**src/rtl/pc_return_stack.sv**
```systemverilog
// Purpose: hardware return-address stack for a program counter (CALL pushes PC+1, RET pops).
// Latency: DIN/PC_LD are combinational from RET and the current top; LEVEL/flags update at the edge.
// Backpressure: none; illegal requests (overflow, underflow, collision) are dropped and flagged sticky.
module pc_return_stack #(
  parameter int DEPTH = 16
) (
  input  logic                     CLK,
  input  logic                     RST,
  input  logic [9:0]               PC_COUNT,
  input  logic                     CALL,
  input  logic                     RET,
  output logic [9:0]               DIN,
  output logic                     PC_LD,
  output logic [$clog2(DEPTH):0]   LEVEL,
  output logic                     FULL,
  output logic                     EMPTY,
  output logic                     OVF,
  output logic                     UNF,
  output logic                     COLL
);

  localparam int AW = $clog2(DEPTH);
  localparam int LW = AW + 1;

  // Return-address storage; entries above the pointer are stale and never observed.
  logic [9:0]    mem [DEPTH];
  logic [LW-1:0] sp;
  logic          ovf_q;
  logic          unf_q;
  logic          coll_q;

  logic          full;
  logic          empty;
  logic          push;
  logic          pop;
  logic [AW-1:0] wr_idx;
  logic [AW-1:0] top_idx;

  // Decode occupancy and the legal push/pop requests from the pointer.
  // When full the low pointer bits wrap to 0, so wr_idx-1 still lands on DEPTH-1 (the top).
  always_comb begin
    full    = (sp == LW'(DEPTH));
    empty   = (sp == '0);
    push    = CALL & ~RET & ~full;
    pop     = RET & ~CALL & ~empty;
    wr_idx  = sp[AW-1:0];
    top_idx = wr_idx - AW'(1);
  end

  // Write the return address (wraps 1023 -> 0) into the slot just above the top.
  always_ff @(posedge CLK) begin
    if (!RST && push) begin
      mem[wr_idx] <= PC_COUNT + 10'd1;
    end
  end

  // Stack pointer and sticky error flags; reset overrides any request in the same cycle.
  always_ff @(posedge CLK) begin
    if (RST) begin
      sp     <= '0;
      ovf_q  <= 1'b0;
      unf_q  <= 1'b0;
      coll_q <= 1'b0;
    end else begin
      if (push) begin
        sp <= sp + LW'(1);
      end else if (pop) begin
        sp <= sp - LW'(1);
      end
      if (CALL && RET) begin
        coll_q <= 1'b1;
      end
      if (CALL && !RET && full) begin
        ovf_q <= 1'b1;
      end
      if (RET && !CALL && empty) begin
        unf_q <= 1'b1;
      end
    end
  end

  // Zero-latency return path so the PC can load the address on the same edge as RET.
  always_comb begin
    PC_LD = pop & ~RST;
    DIN   = (empty || RST) ? 10'd0 : mem[top_idx];
    LEVEL = sp;
    FULL  = full;
    EMPTY = empty;
    OVF   = ovf_q;
    UNF   = unf_q;
    COLL  = coll_q;
  end

endmodule

```
**config.mk**
```make
export PLATFORM = ihp-sg13g2
export DESIGN_NAME = pc_return_stack
export DESIGN_NICKNAME = d
export VERILOG_FILES = /design/src/rtl/pc_return_stack.sv
export SDC_FILE = /design/constraint.sdc
export NUM_CORES = 1
export LEC_CHECK = 0
export BUFFER_PORTS_ARGS = -buffer_cell sg13g2_buf_2
export CELL_PAD_IN_SITES_DETAIL_PLACEMENT = 1
export CELL_PAD_IN_SITES_GLOBAL_PLACEMENT = 2
export CORE_ASPECT_RATIO = 1.1
export CORE_MARGIN = 24
export CORE_UTILIZATION = 37
export CTS_CLUSTER_DIAMETER = 40
export DETAILED_ROUTE_END_ITERATION = 16
export PLACE_DENSITY_LB_ADDON = 0.05
export SLEW_MARGIN = 15
export SYNTH_ARGS = -nofsm -noshare
export SYNTH_HDL_FRONTEND = slang
export SYNTH_SLANG_ARGS = --single-unit
```
**constraint.sdc**
```tcl
create_clock -name CLK -period 1.58 [get_ports CLK]
set_input_delay 0.079 -clock CLK [delete_from_list [all_inputs] [get_ports CLK]]
set_output_delay 0.079 -clock CLK [all_outputs]
set_load 0.05 [all_outputs]
```
======== Yosys cells after proc, flatten, opt, wreduce, memory -nomap -nowiden ========
Memories as Yosys holds them, arrays and structs flattened.
Cells that the tools add are included.
storage, ports and cells
  output and inout bits ................... 21
  bits of input ports ..................... 14
  bits in writable memories ............... 160
  register bits after elaboration ......... 8
  memories ................................ 1
  logic and storage cells ................. 37
memory list
  memory  words  bits a word  rd ports  clocked after Yosys merged registers in  wr ports  RTL line  source
  mem     16     10           1         0                                        1         26        logic [9:0] mem [DEPTH];
cells by class
  reduce and logical (&&, ||, !) cells .... 12
  add/sub/neg operators ................... 4
  bitwise gates (word level) .............. 10
  equality and inequality tests ........... 1
  mux-type cells .......................... 5
operator list
  operator                                          number
  adder 10 x 1 -> 10 bit, second input constant     1
  two-way mux 10 bit                                1
  two-way mux 5 bit                                 2
  logical AND 1 bit                                 6
  adder 5 x 1 -> 5 bit, second input constant       1
  bitwise AND 1 bit                                 5
  equality test 5 bit, second input constant        1
  zero test 5 bit                                   1
  inverter 1 bit                                    5
  subtractor 5 x 1 -> 5 bit, second input constant  1
  subtractor 4 x 1 -> 4 bit, second input constant  1
  zero test 1 bit                                   3
  two-way mux 1 bit                                 2
  nonzero test 2 bit                                1
  logical OR 1 bit                                  1

======== Longest topological paths before layout ========
Gate-level depths: netlist (run 1).
  depth after elaboration ................. 6
  depth in mapped cells ................... 9
  depth with buffers taken out ............ 6

======== Worst setup path before layout (run 1) ========
OpenSTA, ideal clock, no wires.
  kind .................................... register -> output
  start ................................... register sp[1] (netlist: LEVEL[1])
  end ..................................... output DIN[0]
  slack ................................... -29 ps
  path buffers ............................ 4
  arrival ................................. 1530 ps
  cell stages (with the launch flop) ...... 9
  path through ............................ dfrbpq_1 > buf_4 > buf_4 > buf_2 > buf_2 > a21oi_1 > a22oi_1 > a22oi_1 > o21ai_1
between the ends
  cells in the longest elaborated chain, start to end .. 3
  elaborated cells between the ends (all ways) .. 5
  those cells by class .................... 1 x add/sub; 1 x mux; 2 x reduce/logical; 1 x memory
ends and longest elaborated chain
  what                                                          RTL line  source
  start, declared                                               27        logic [LW-1:0] sp;
  start signal, assigned                                        66        sp <= sp + LW'(1);
  start signal, assigned                                        68        sp <= sp - LW'(1);
  subtractor 4 x 1 -> 4 bit or zero test 5 bit (tied branches)  47, 43
  memory (16 x 10 bit) or logical OR 1 bit (tied branches)      --
  two-way mux 10 bit *                                          85        DIN = (empty || RST) ? 10'd0 : mem[top_idx];
  end, declared                                                 12        output logic [9:0] DIN,
Every way passes the cells marked *; elsewhere a longest branch is shown, timed or not.

======== Final worst setup path (run 1) ========
  start ................................... register sp[1] (netlist: LEVEL[1])
  end ..................................... output DIN[6]
The elaborated chain is that of the path after synthesis.

==> results of run 1 <==
-- sequential cells by signal (all words and copies together) (netlist names) --
| name | cells |
|---|---|
| mem | 160 |
| COLL | 1 |
| UNF | 1 |
| LEVEL | 5 |
| OVF | 1 |
-- worst max-delay path by stage --
stage	depth (start not counted)	slack, ps	to
floorplan	8	60	DIN[0]
global placement	7	60	DIN[3]
detailed placement	9	-80	DIN[3]
CTS	9	-170	DIN[8]
global route	9	-240	DIN[3]
finish	10	-140	DIN[6]
-- worst min-delay path: stages --
cell	delay, ps
buf_2	80
buf_1	170
nor2_1	70
-- through the flow --
stage          setup TNS [ps]  setup WS (ps)  util (%)
5_1_grt                 -2050           -237      48.5
6_report                -1000           -138      48.5
4_1_cts                 -1500           -172      48.2
2_1_floorplan               0           61.9         -
3_3_place_gp                0           59.2      42.7
3_5_place_dp             -212          -83.5      42.7
-- area by class of cell --
class                   instances  area share (%)
clock buffers                  50            7.82
clock inverters                 8           0.225
inverters                      14           0.394
multi-input cells             612            31.0
flip-flops and latches        168            42.6
tie cells                     168            6.31
repair buffers                190            11.7
-- synth_stat cells (10+ instances only) --
| cell type | count |
|---|---|
| buf_1 | 31 |
| a21o_1 | 11 |
| inv_1 | 14 |
| dfrbpq_1 | 168 |
| mux2_1 | 45 |
| buf_2 | 33 |
| a21oi_1 | 138 |
| nor2_1 | 126 |
| a21oi_2 | 10 |
| nand2b_1 | 20 |
| and2_1 | 15 |
| nand3_1 | 10 |
| o21ai_1 | 63 |
| nand2_1 | 70 |
| nor2b_1 | 23 |
| a22oi_1 | 33 |
-- logic make-up after synthesis --
kind of cell / share of synthesized area [%]
buffers and inverters: 5.26
other: 0.0485
AO/OA/AOI/OAI: 17.3
AND/OR/NAND/NOR: 15.6
XOR/XNOR: 1.36
flip-flops: 55.0
multiplexers: 5.46
-- what timing repair did --
item,CTS,global route
pin swaps,15,22
setup buffers,15,6
hold buffers,3,0
cloned,0,0
endpoints found under the setup margin,11,27
gates resized for setup,59,20
hold endpoints to repair,3,0
-- layer usage --
layer	part of all wire, %	wire, µm	up-vias	global-route usage [%]
Metal5	0	0	-	0
Metal4	0.51	174	0	0
Metal3	45	15300	36	12.1
Metal2	54	18500	3073	18.2
Metal1	-	-	3618	-
-- where the power goes --
group / switching [mW] / internal [mW]
registers: 0.313 / 6.99
clock network: 1.46 / 3.03
logic: 1.22 / 1.08
total: 2.99 / 11.1
==> flow_summary.toml, run 1 <==
[cells_and_area]
area.sequential_mm2 = 0.00824
antenna_cells = 0
multi_input_comb_area_mm2 = 0.00599
fin_cells = 1210
layout_commonest_cell = "tiehi"
fin_area_mm2 = 0.0193
drive_gt1_share_pct = 15.5
synthToLayoutAreaGrowth_pct = 29.2
layout.nets = 1217
final_cell_mix = "tiehi (168), dfrbpq_1 (165), a21oi_1 (134), nor2_1 (124), buf_1 (83)"
num-fill-cells = 2705

[die]
die_area_mm2 = 0.0621
row_count = 55
io_pins = 35
die_w_um = 240
initial_core_util_pct = 37.6
core_area_mm2 = 0.0398
tap_cells = 0
die_h_um = 259

[critical_path]
cp.arrival_ps = 1640
crit_path_top_delay_cell = "dfrbpq_2"
endpoint_kind = "primary output"
cp_cell_sequence = "buf_8 > buf_16 > buf_16 > buf_16 > mux2_1 > a22oi_1 > or2_1 > a21o_1 > o21ai_1 > buf_4"
required_ps = 1500
worstSetupPathType = "reg2out"
r2r_setup_slack_ps = 120
crit_family = "buffers and inverters"
r2r_start = "LEVEL[2]$_SDFFE_PP0P_"
critPathBufInv = 5
r2r_cells = 7
critPathLaunchType = "register"
crit_start = "LEVEL[1]$_SDFFE_PP0P_"
critPathMaxStageDelay_ps = 200
cp_common_cell = "buf_16"
path_max_fanout = 6
r2r_end = "mem[3][3]$_DFFE_PP_"

[global_routing]
overflow = 0
grt_max_degree = 17
grt_pass1_vias = 7431
grt_use_total_pct = 7.42
antenna_found_initial = 0
grt_pass1_wl_um = 52200

[timing]
rsz0062_at_grt = "yes"
min_period_over_period_pct = 109
drv_slew = 0
worst_slack_ps = -138
hold_ws_ps = 53.7
fin_crit_ps = 1720
drv_fanout = 1
final-hold-violation-count = 0
worst_pin_slew_ps = 371
setup_viol = 10
finClkSkew_ps = 14.5
fmax_ghz = 0.582
maxSlewHeadroom_pct = 85.2

[drt]
viasPerCell = 5.56
drtIter0Drc = 209
dr.pass1.iters = 4
wl_per_cell_um = 28.1
vias = 6727
routed_wl_um = 34000
drcViolationCount = 0
antenna_left = 0

[pwr]
p_per_area_mw_per_mm2 = 729
power.total_mw = 14.1
power.leakage_nw = 1300
vdd_drop_max_uv = 13400

[synth]
yosysWarnings = 1
syn_avg_cell_area_um2 = 17.2
yosysTopAreaCellShare_pct = 55.0
ys_ff_latch = 168
ys.flop_type = "dfrbpq_1"
synthCells = 870
synth_area_leaders = "dfrbpq_1 (55%), a21oi_1 (8.4%), nor2_1 (6.1%)"
ys_types = 32
ys_seq_area_share_pct = 55.0
yosys.area.top_type = "dfrbpq_1"
synthesis.area_mm2 = 0.0150

[outcome]
status = "finished, violations left"
violations = "fanout limit, setup timing"

[min_path]
holdPathStages = 3
worstHoldEndpoint = "LEVEL[3]$_SDFFE_PP0P_"
hold_start = "RST"
min_path_type = "in2reg"

[placed_design]
hpwl_um = 25500
numPortBuffers = 34
place_area_mm2 = 0.0170
dp.cells = 1129
globalplace.congestion = 0.487

[cts]
cts_buffer_depth = 3
clock_sinks = 168
cts_tree = "built"
cts_made_buffers = 49
path_clk_slew_ps = 30
clk_latency_ps = 380
root_buffer = "buf_8"
htree_levels = 5

[job]
max_cap_violations = 0
No activity file was read; power rests on OpenSTA's default activity.
==> run 2: changes to the inputs <==
SETUP_SLACK_MARGIN = 0.2   (was default)
clock period = 1.85 ns   (was 1.58 ns; I/O delays follow)
==> flow_summary.toml, run 2 (synthesized netlist as in run 1, its figures left out) <==
[outcome]
status = "finished, violations left"
violations = "fanout limit"

[critical_path]
critPathMaxStageDelay_ps = 200
r2r_start = "LEVEL[2]$_SDFFE_PP0P_"
endpoint_kind = "primary output"
cp_common_cell = "buf_1"
r2r_setup_slack_ps = 360
crit_path_top_delay_cell = "dfrbpq_2"
r2r_cells = 7
cp.arrival_ps = 1630
path_max_fanout = 8
worstSetupPathType = "reg2out"
crit_start = "LEVEL[1]$_SDFFE_PP0P_"
required_ps = 1760
cp_cell_sequence = "buf_1 > nor3_2 > nand2b_1 > nand3b_1 > buf_8 > buf_1 > o21ai_1 > buf_4"
critPathLaunchType = "register"
r2r_end = "LEVEL[4]$_SDFFE_PP0P_"

[timing]
hold_ws_ps = 84.6
finClkSkew_ps = 4.03
final-hold-violation-count = 0
worst_pin_slew_ps = 482
fin_setup_tns_ps = 0
drv_slew = 0
fin_crit_ps = 1720
maxSlewHeadroom_pct = 80.8
min_period_over_period_pct = 93.2
rsz0062_at_grt = "yes"
setup_viol = 0
fmax_ghz = 0.580
worst_slack_ps = 126
drv_fanout = 1

[cells_and_area]
layout_commonest_cell = "tiehi"
antenna_cells = 0
final_cell_mix = "tiehi (168), dfrbpq_1 (164), a21oi_1 (135), nor2_1 (125), buf_1 (79)"
largest_register = "mem"
synthToLayoutAreaGrowth_pct = 27.0
layout.nets = 1202
largest_reg_flops = 160
drive_gt1_share_pct = 14.7

[job]
max_cap_violations = 0

[drt]
wl_per_cell_um = 27.9
drtIter0Drc = 247
drcViolationCount = 0
wl_metal2_um = 18600
wl_metal4_um = 196
vias = 6680
dr.pass1.iters = 4
antenna_left = 0
viasPerCell = 5.59
routed_wl_um = 33300
metal3WireLength_um = 14400

[die]
row_count = 55
initial_core_util_pct = 37.6
die_area_mm2 = 0.0621
die_h_um = 259
core_area_mm2 = 0.0398
die_w_um = 240
tap_cells = 0
io_pins = 35

[cts]
cts_made_buffers = 49
cts_tree = "built"
cts_buffer_depth = 3
path_clk_slew_ps = 30
clk_latency_ps = 370
root_buffer = "buf_8"
htree_levels = 5
clock_sinks = 168

[global_routing]
grt_pass1_wl_um = 51200
antenna_found_initial = 0
grt_use_total_pct = 7.25
grt_pass1_vias = 7386
overflow = 0
grt_max_degree = 17

[placed_design]
dp_worst_setup_slack_ps = 247
globalplace.congestion = 0.485
numPortBuffers = 34
hpwl_um = 25200

[min_path]
holdPathStages = 3
worstHoldEndpoint = "mem[5][5]$_DFFE_PP_"
min_path_type = "in2reg"
hold_start = "PC_COUNT[5]"

[pwr]
p_per_area_mw_per_mm2 = 630
vdd_drop_max_uv = 10500
power.leakage_nw = 1310
power.total_mw = 12.0
[run 2: cell types whose count changed in the layout (fill, tap and decap cells not counted), moves of 4 or more]
cell / change
nor2b_1: -4
and2_1: +4
and2_2: -4
buf_16: -6
nor2b_2: +4
buf_1: -4
buf_2: -8
[run 2: metal layers]
metal   share of wire [%]  vias to the layer above  global-route usage [%]
Metal1                  -                     3583                       -
Metal5                  0                        -                       0
Metal3                 43                       38                    11.6
Metal2                 56                     3059                    18.1
Metal4               0.59                        0                       0
[run 2: worst max path at each step]
stage | end | slack [ps] | cells after the start
final | DIN[2] | 130 | 8
after global routing | DIN[5] | -4 | 9
after CTS | DIN[2] | 70 | 9
after detailed placement | DIN[2] | 250 | 7
after global placement | DIN[2] | 230 | 8
after floorplan | DIN[0] | 230 | 8
[run 2: final cells by class]
type	count	area [µm²]
clock buffers	49	1500
clock inverters	8	43.5
fillers	2724	20800
inverters	14	78.0
multi-input cells	612	5990
flip-flops and latches	168	8240
tie cells	168	1220
repair buffers	175	1920
[run 2: power by group]
part | internal, mW | switching [mW]
sequential | 5.97 | 0.257
clock | 2.58 | 1.24
combinational | 0.889 | 1.04
total | 9.44 | 2.53
[run 2: per-stage QoR]
step / cell area, µm² / instances / utilization, %
5_1_grt: 19000 / 1194 / 47.7
6_report: 19000 / 1194 / 47.7
3_5_place_dp: 16700 / 1110 / 42.1
3_3_place_gp: 16700 / 1110 / 42.1
2_1_floorplan: 16200 / 1037 / -
4_1_cts: 18800 / 1180 / 47.2
[run 2: repair_timing]
item | 4_1_cts | 5_1_grt
setup endpoints to repair | 11 | 12
pin swaps | 22 | 32
resized for setup | 63 | 20
hold endpoints to repair | 7 | 0
hold buffers | 5 | 0
setup buffers | 8 | 14
[run 2: worst max-delay path, delay by kind of cell (launching register included)]
family | cells | cell delay, ps
flops | 1 | 200
simple gates | 3 | 360
buf+inv | 4 | 530
compound gates | 1 | 170
==> run 3: changes to the inputs <==
CORE_UTILIZATION = 35   (was 37)
==> flow_summary.toml, run 3 (synthesized netlist as in run 1, its figures left out) <==
[drt]
wl_per_cell_um = 29.0
drcViolationCount = 0
metal3WireLength_um = 15300
viasPerCell = 5.70
wl_metal4_um = 90
dr.pass1.iters = 4
vias = 6822
antenna_left = 0
routed_wl_um = 34700
wl_metal2_um = 19200
drtIter0Drc = 228

[die]
io_pins = 35
row_count = 56
core_area_mm2 = 0.0417
die_h_um = 265
die_area_mm2 = 0.0649
initial_core_util_pct = 35.9
die_w_um = 245
tap_cells = 0

[timing]
finClkSkew_ps = 9.31
hold_ws_ps = 90.4
final-hold-violation-count = 0
worst_pin_slew_ps = 434
min_period_over_period_pct = 93.9
fmax_ghz = 0.576
drv_fanout = 1
fin_crit_ps = 1740
worst_slack_ps = 114
setup_viol = 0
maxSlewHeadroom_pct = 82.7
drv_slew = 0
rsz0062_at_grt = "yes"

[global_routing]
grt_use_total_pct = 7.17
overflow = 0
antenna_found_initial = 0
grt_max_degree = 17
grt_pass1_wl_um = 53100
grt_pass1_vias = 7395

[cells_and_area]
fin_util_pct = 46.2
largest_register = "mem"
synthToLayoutAreaGrowth_pct = 28.8
final_cell_mix = "tiehi (168), dfrbpq_1 (165), a21oi_1 (132), nor2_1 (125), buf_1 (74)"
drive_gt1_share_pct = 15.5
layout.nets = 1205
largest_reg_flops = 160
antenna_cells = 0
layout_commonest_cell = "tiehi"

[critical_path]
endpoint_kind = "primary output"
cp.arrival_ps = 1640
required_ps = 1760
r2r_start = "LEVEL[2]$_SDFFE_PP0P_"
crit_start = "LEVEL[1]$_SDFFE_PP0P_"
r2r_setup_slack_ps = 310
endpoint = "DIN[3]"
path_max_fanout = 8
r2r_cells = 7
worstSetupPathType = "reg2out"
critPathLaunchType = "register"
r2r_end = "mem[3][4]$_DFFE_PP_"

[placed_design]
hpwl_um = 25900
numPortBuffers = 34
dp_worst_setup_slack_ps = 205
globalplace.congestion = 0.477

[min_path]
hold_start = "PC_COUNT[1]"
min_path_type = "in2reg"

[cts]
clk_latency_ps = 380
htree_levels = 5
cts_tree = "built"
cts_buffer_depth = 3
cts_made_buffers = 49
root_buffer = "buf_8"
clock_sinks = 168
path_clk_slew_ps = 30

[pwr]
power.total_mw = 12.1
vdd_drop_max_uv = 11100
p_per_area_mw_per_mm2 = 626
power.leakage_nw = 1430

[outcome]
violations = "fanout limit"
status = "finished, violations left"

[job]
max_cap_violations = 0
[run 3: how the worst min path moves through the flow]
| stage | to | slack [ps] | cells after the start |
|---|---|---|---|
| 5_1_grt | mem[7][1]$_DFFE_PP_ | 70 | 3 |
| 4_1_cts | mem[7][1]$_DFFE_PP_ | 60 | 3 |
| 3_5_place_dp | COLL$_SDFFE_PP0P_ | 270 | 2 |
| 2_1_floorplan | COLL$_SDFFE_PP0P_ | 210 | 2 |
| 6_report | mem[7][1]$_DFFE_PP_ | 90 | 3 |
| 3_3_place_gp | mem[15][1]$_DFFE_PP_ | 270 | 2 |
[run 3: final cells by class]
cell class / count / area [µm²]
clock buffer: 49 / 1500
fill: 2797 / 22400
multi-input combinational: 612 / 6010
timing repair buffer: 178 / 2170
clock inverter: 8 / 43.5
inverter: 14 / 78.0
sequential: 168 / 8240
tie: 168 / 1220
[run 3: report_power, final]
part / internal [mW] / switching (mW)
clock: 2.58 / 1.24
combinational: 0.934 / 1.05
sequential: 5.97 / 0.275
[run 3: worst max-delay path, cell delays in order (launching register included)]
cell	delay, ps
dfrbpq_2	220
buf_16	110
buf_16	70
mux2_1	160
a22oi_1	90
nor2b_1	60
a221oi_1	270
o21ai_1	150
buf_4	130
[run 3: metal layers]
layer   part of all wire [%]  vias to the layer above  track usage [%]
Metal5                     0                        -                0
Metal4                  0.26                        0                0
Metal3                    44                       23             11.3
Metal2                    56                     3199             18.1
Metal1                     -                     3600                -
[run 3: timing repair]
action	4_1_cts	5_1_grt
setup buffers	22	1
endpoints found under the setup margin	11	28
pin swaps	38	6
gates resized for setup	95	8
endpoints found under the hold margin	6	0
hold buffers	5	0
[run 3: metrics by stage]
step | TNS, ps | cell area, µm² | cells
2_1_floorplan | 0 | 16200 | 1037
3_3_place_gp | 0 | 16800 | 1112
3_5_place_dp | 0 | 16800 | 1112
4_1_cts | 0 | 19200 | 1196
5_1_grt | -2.86 | 19300 | 1197
6_report | 0 | 19300 | 1197
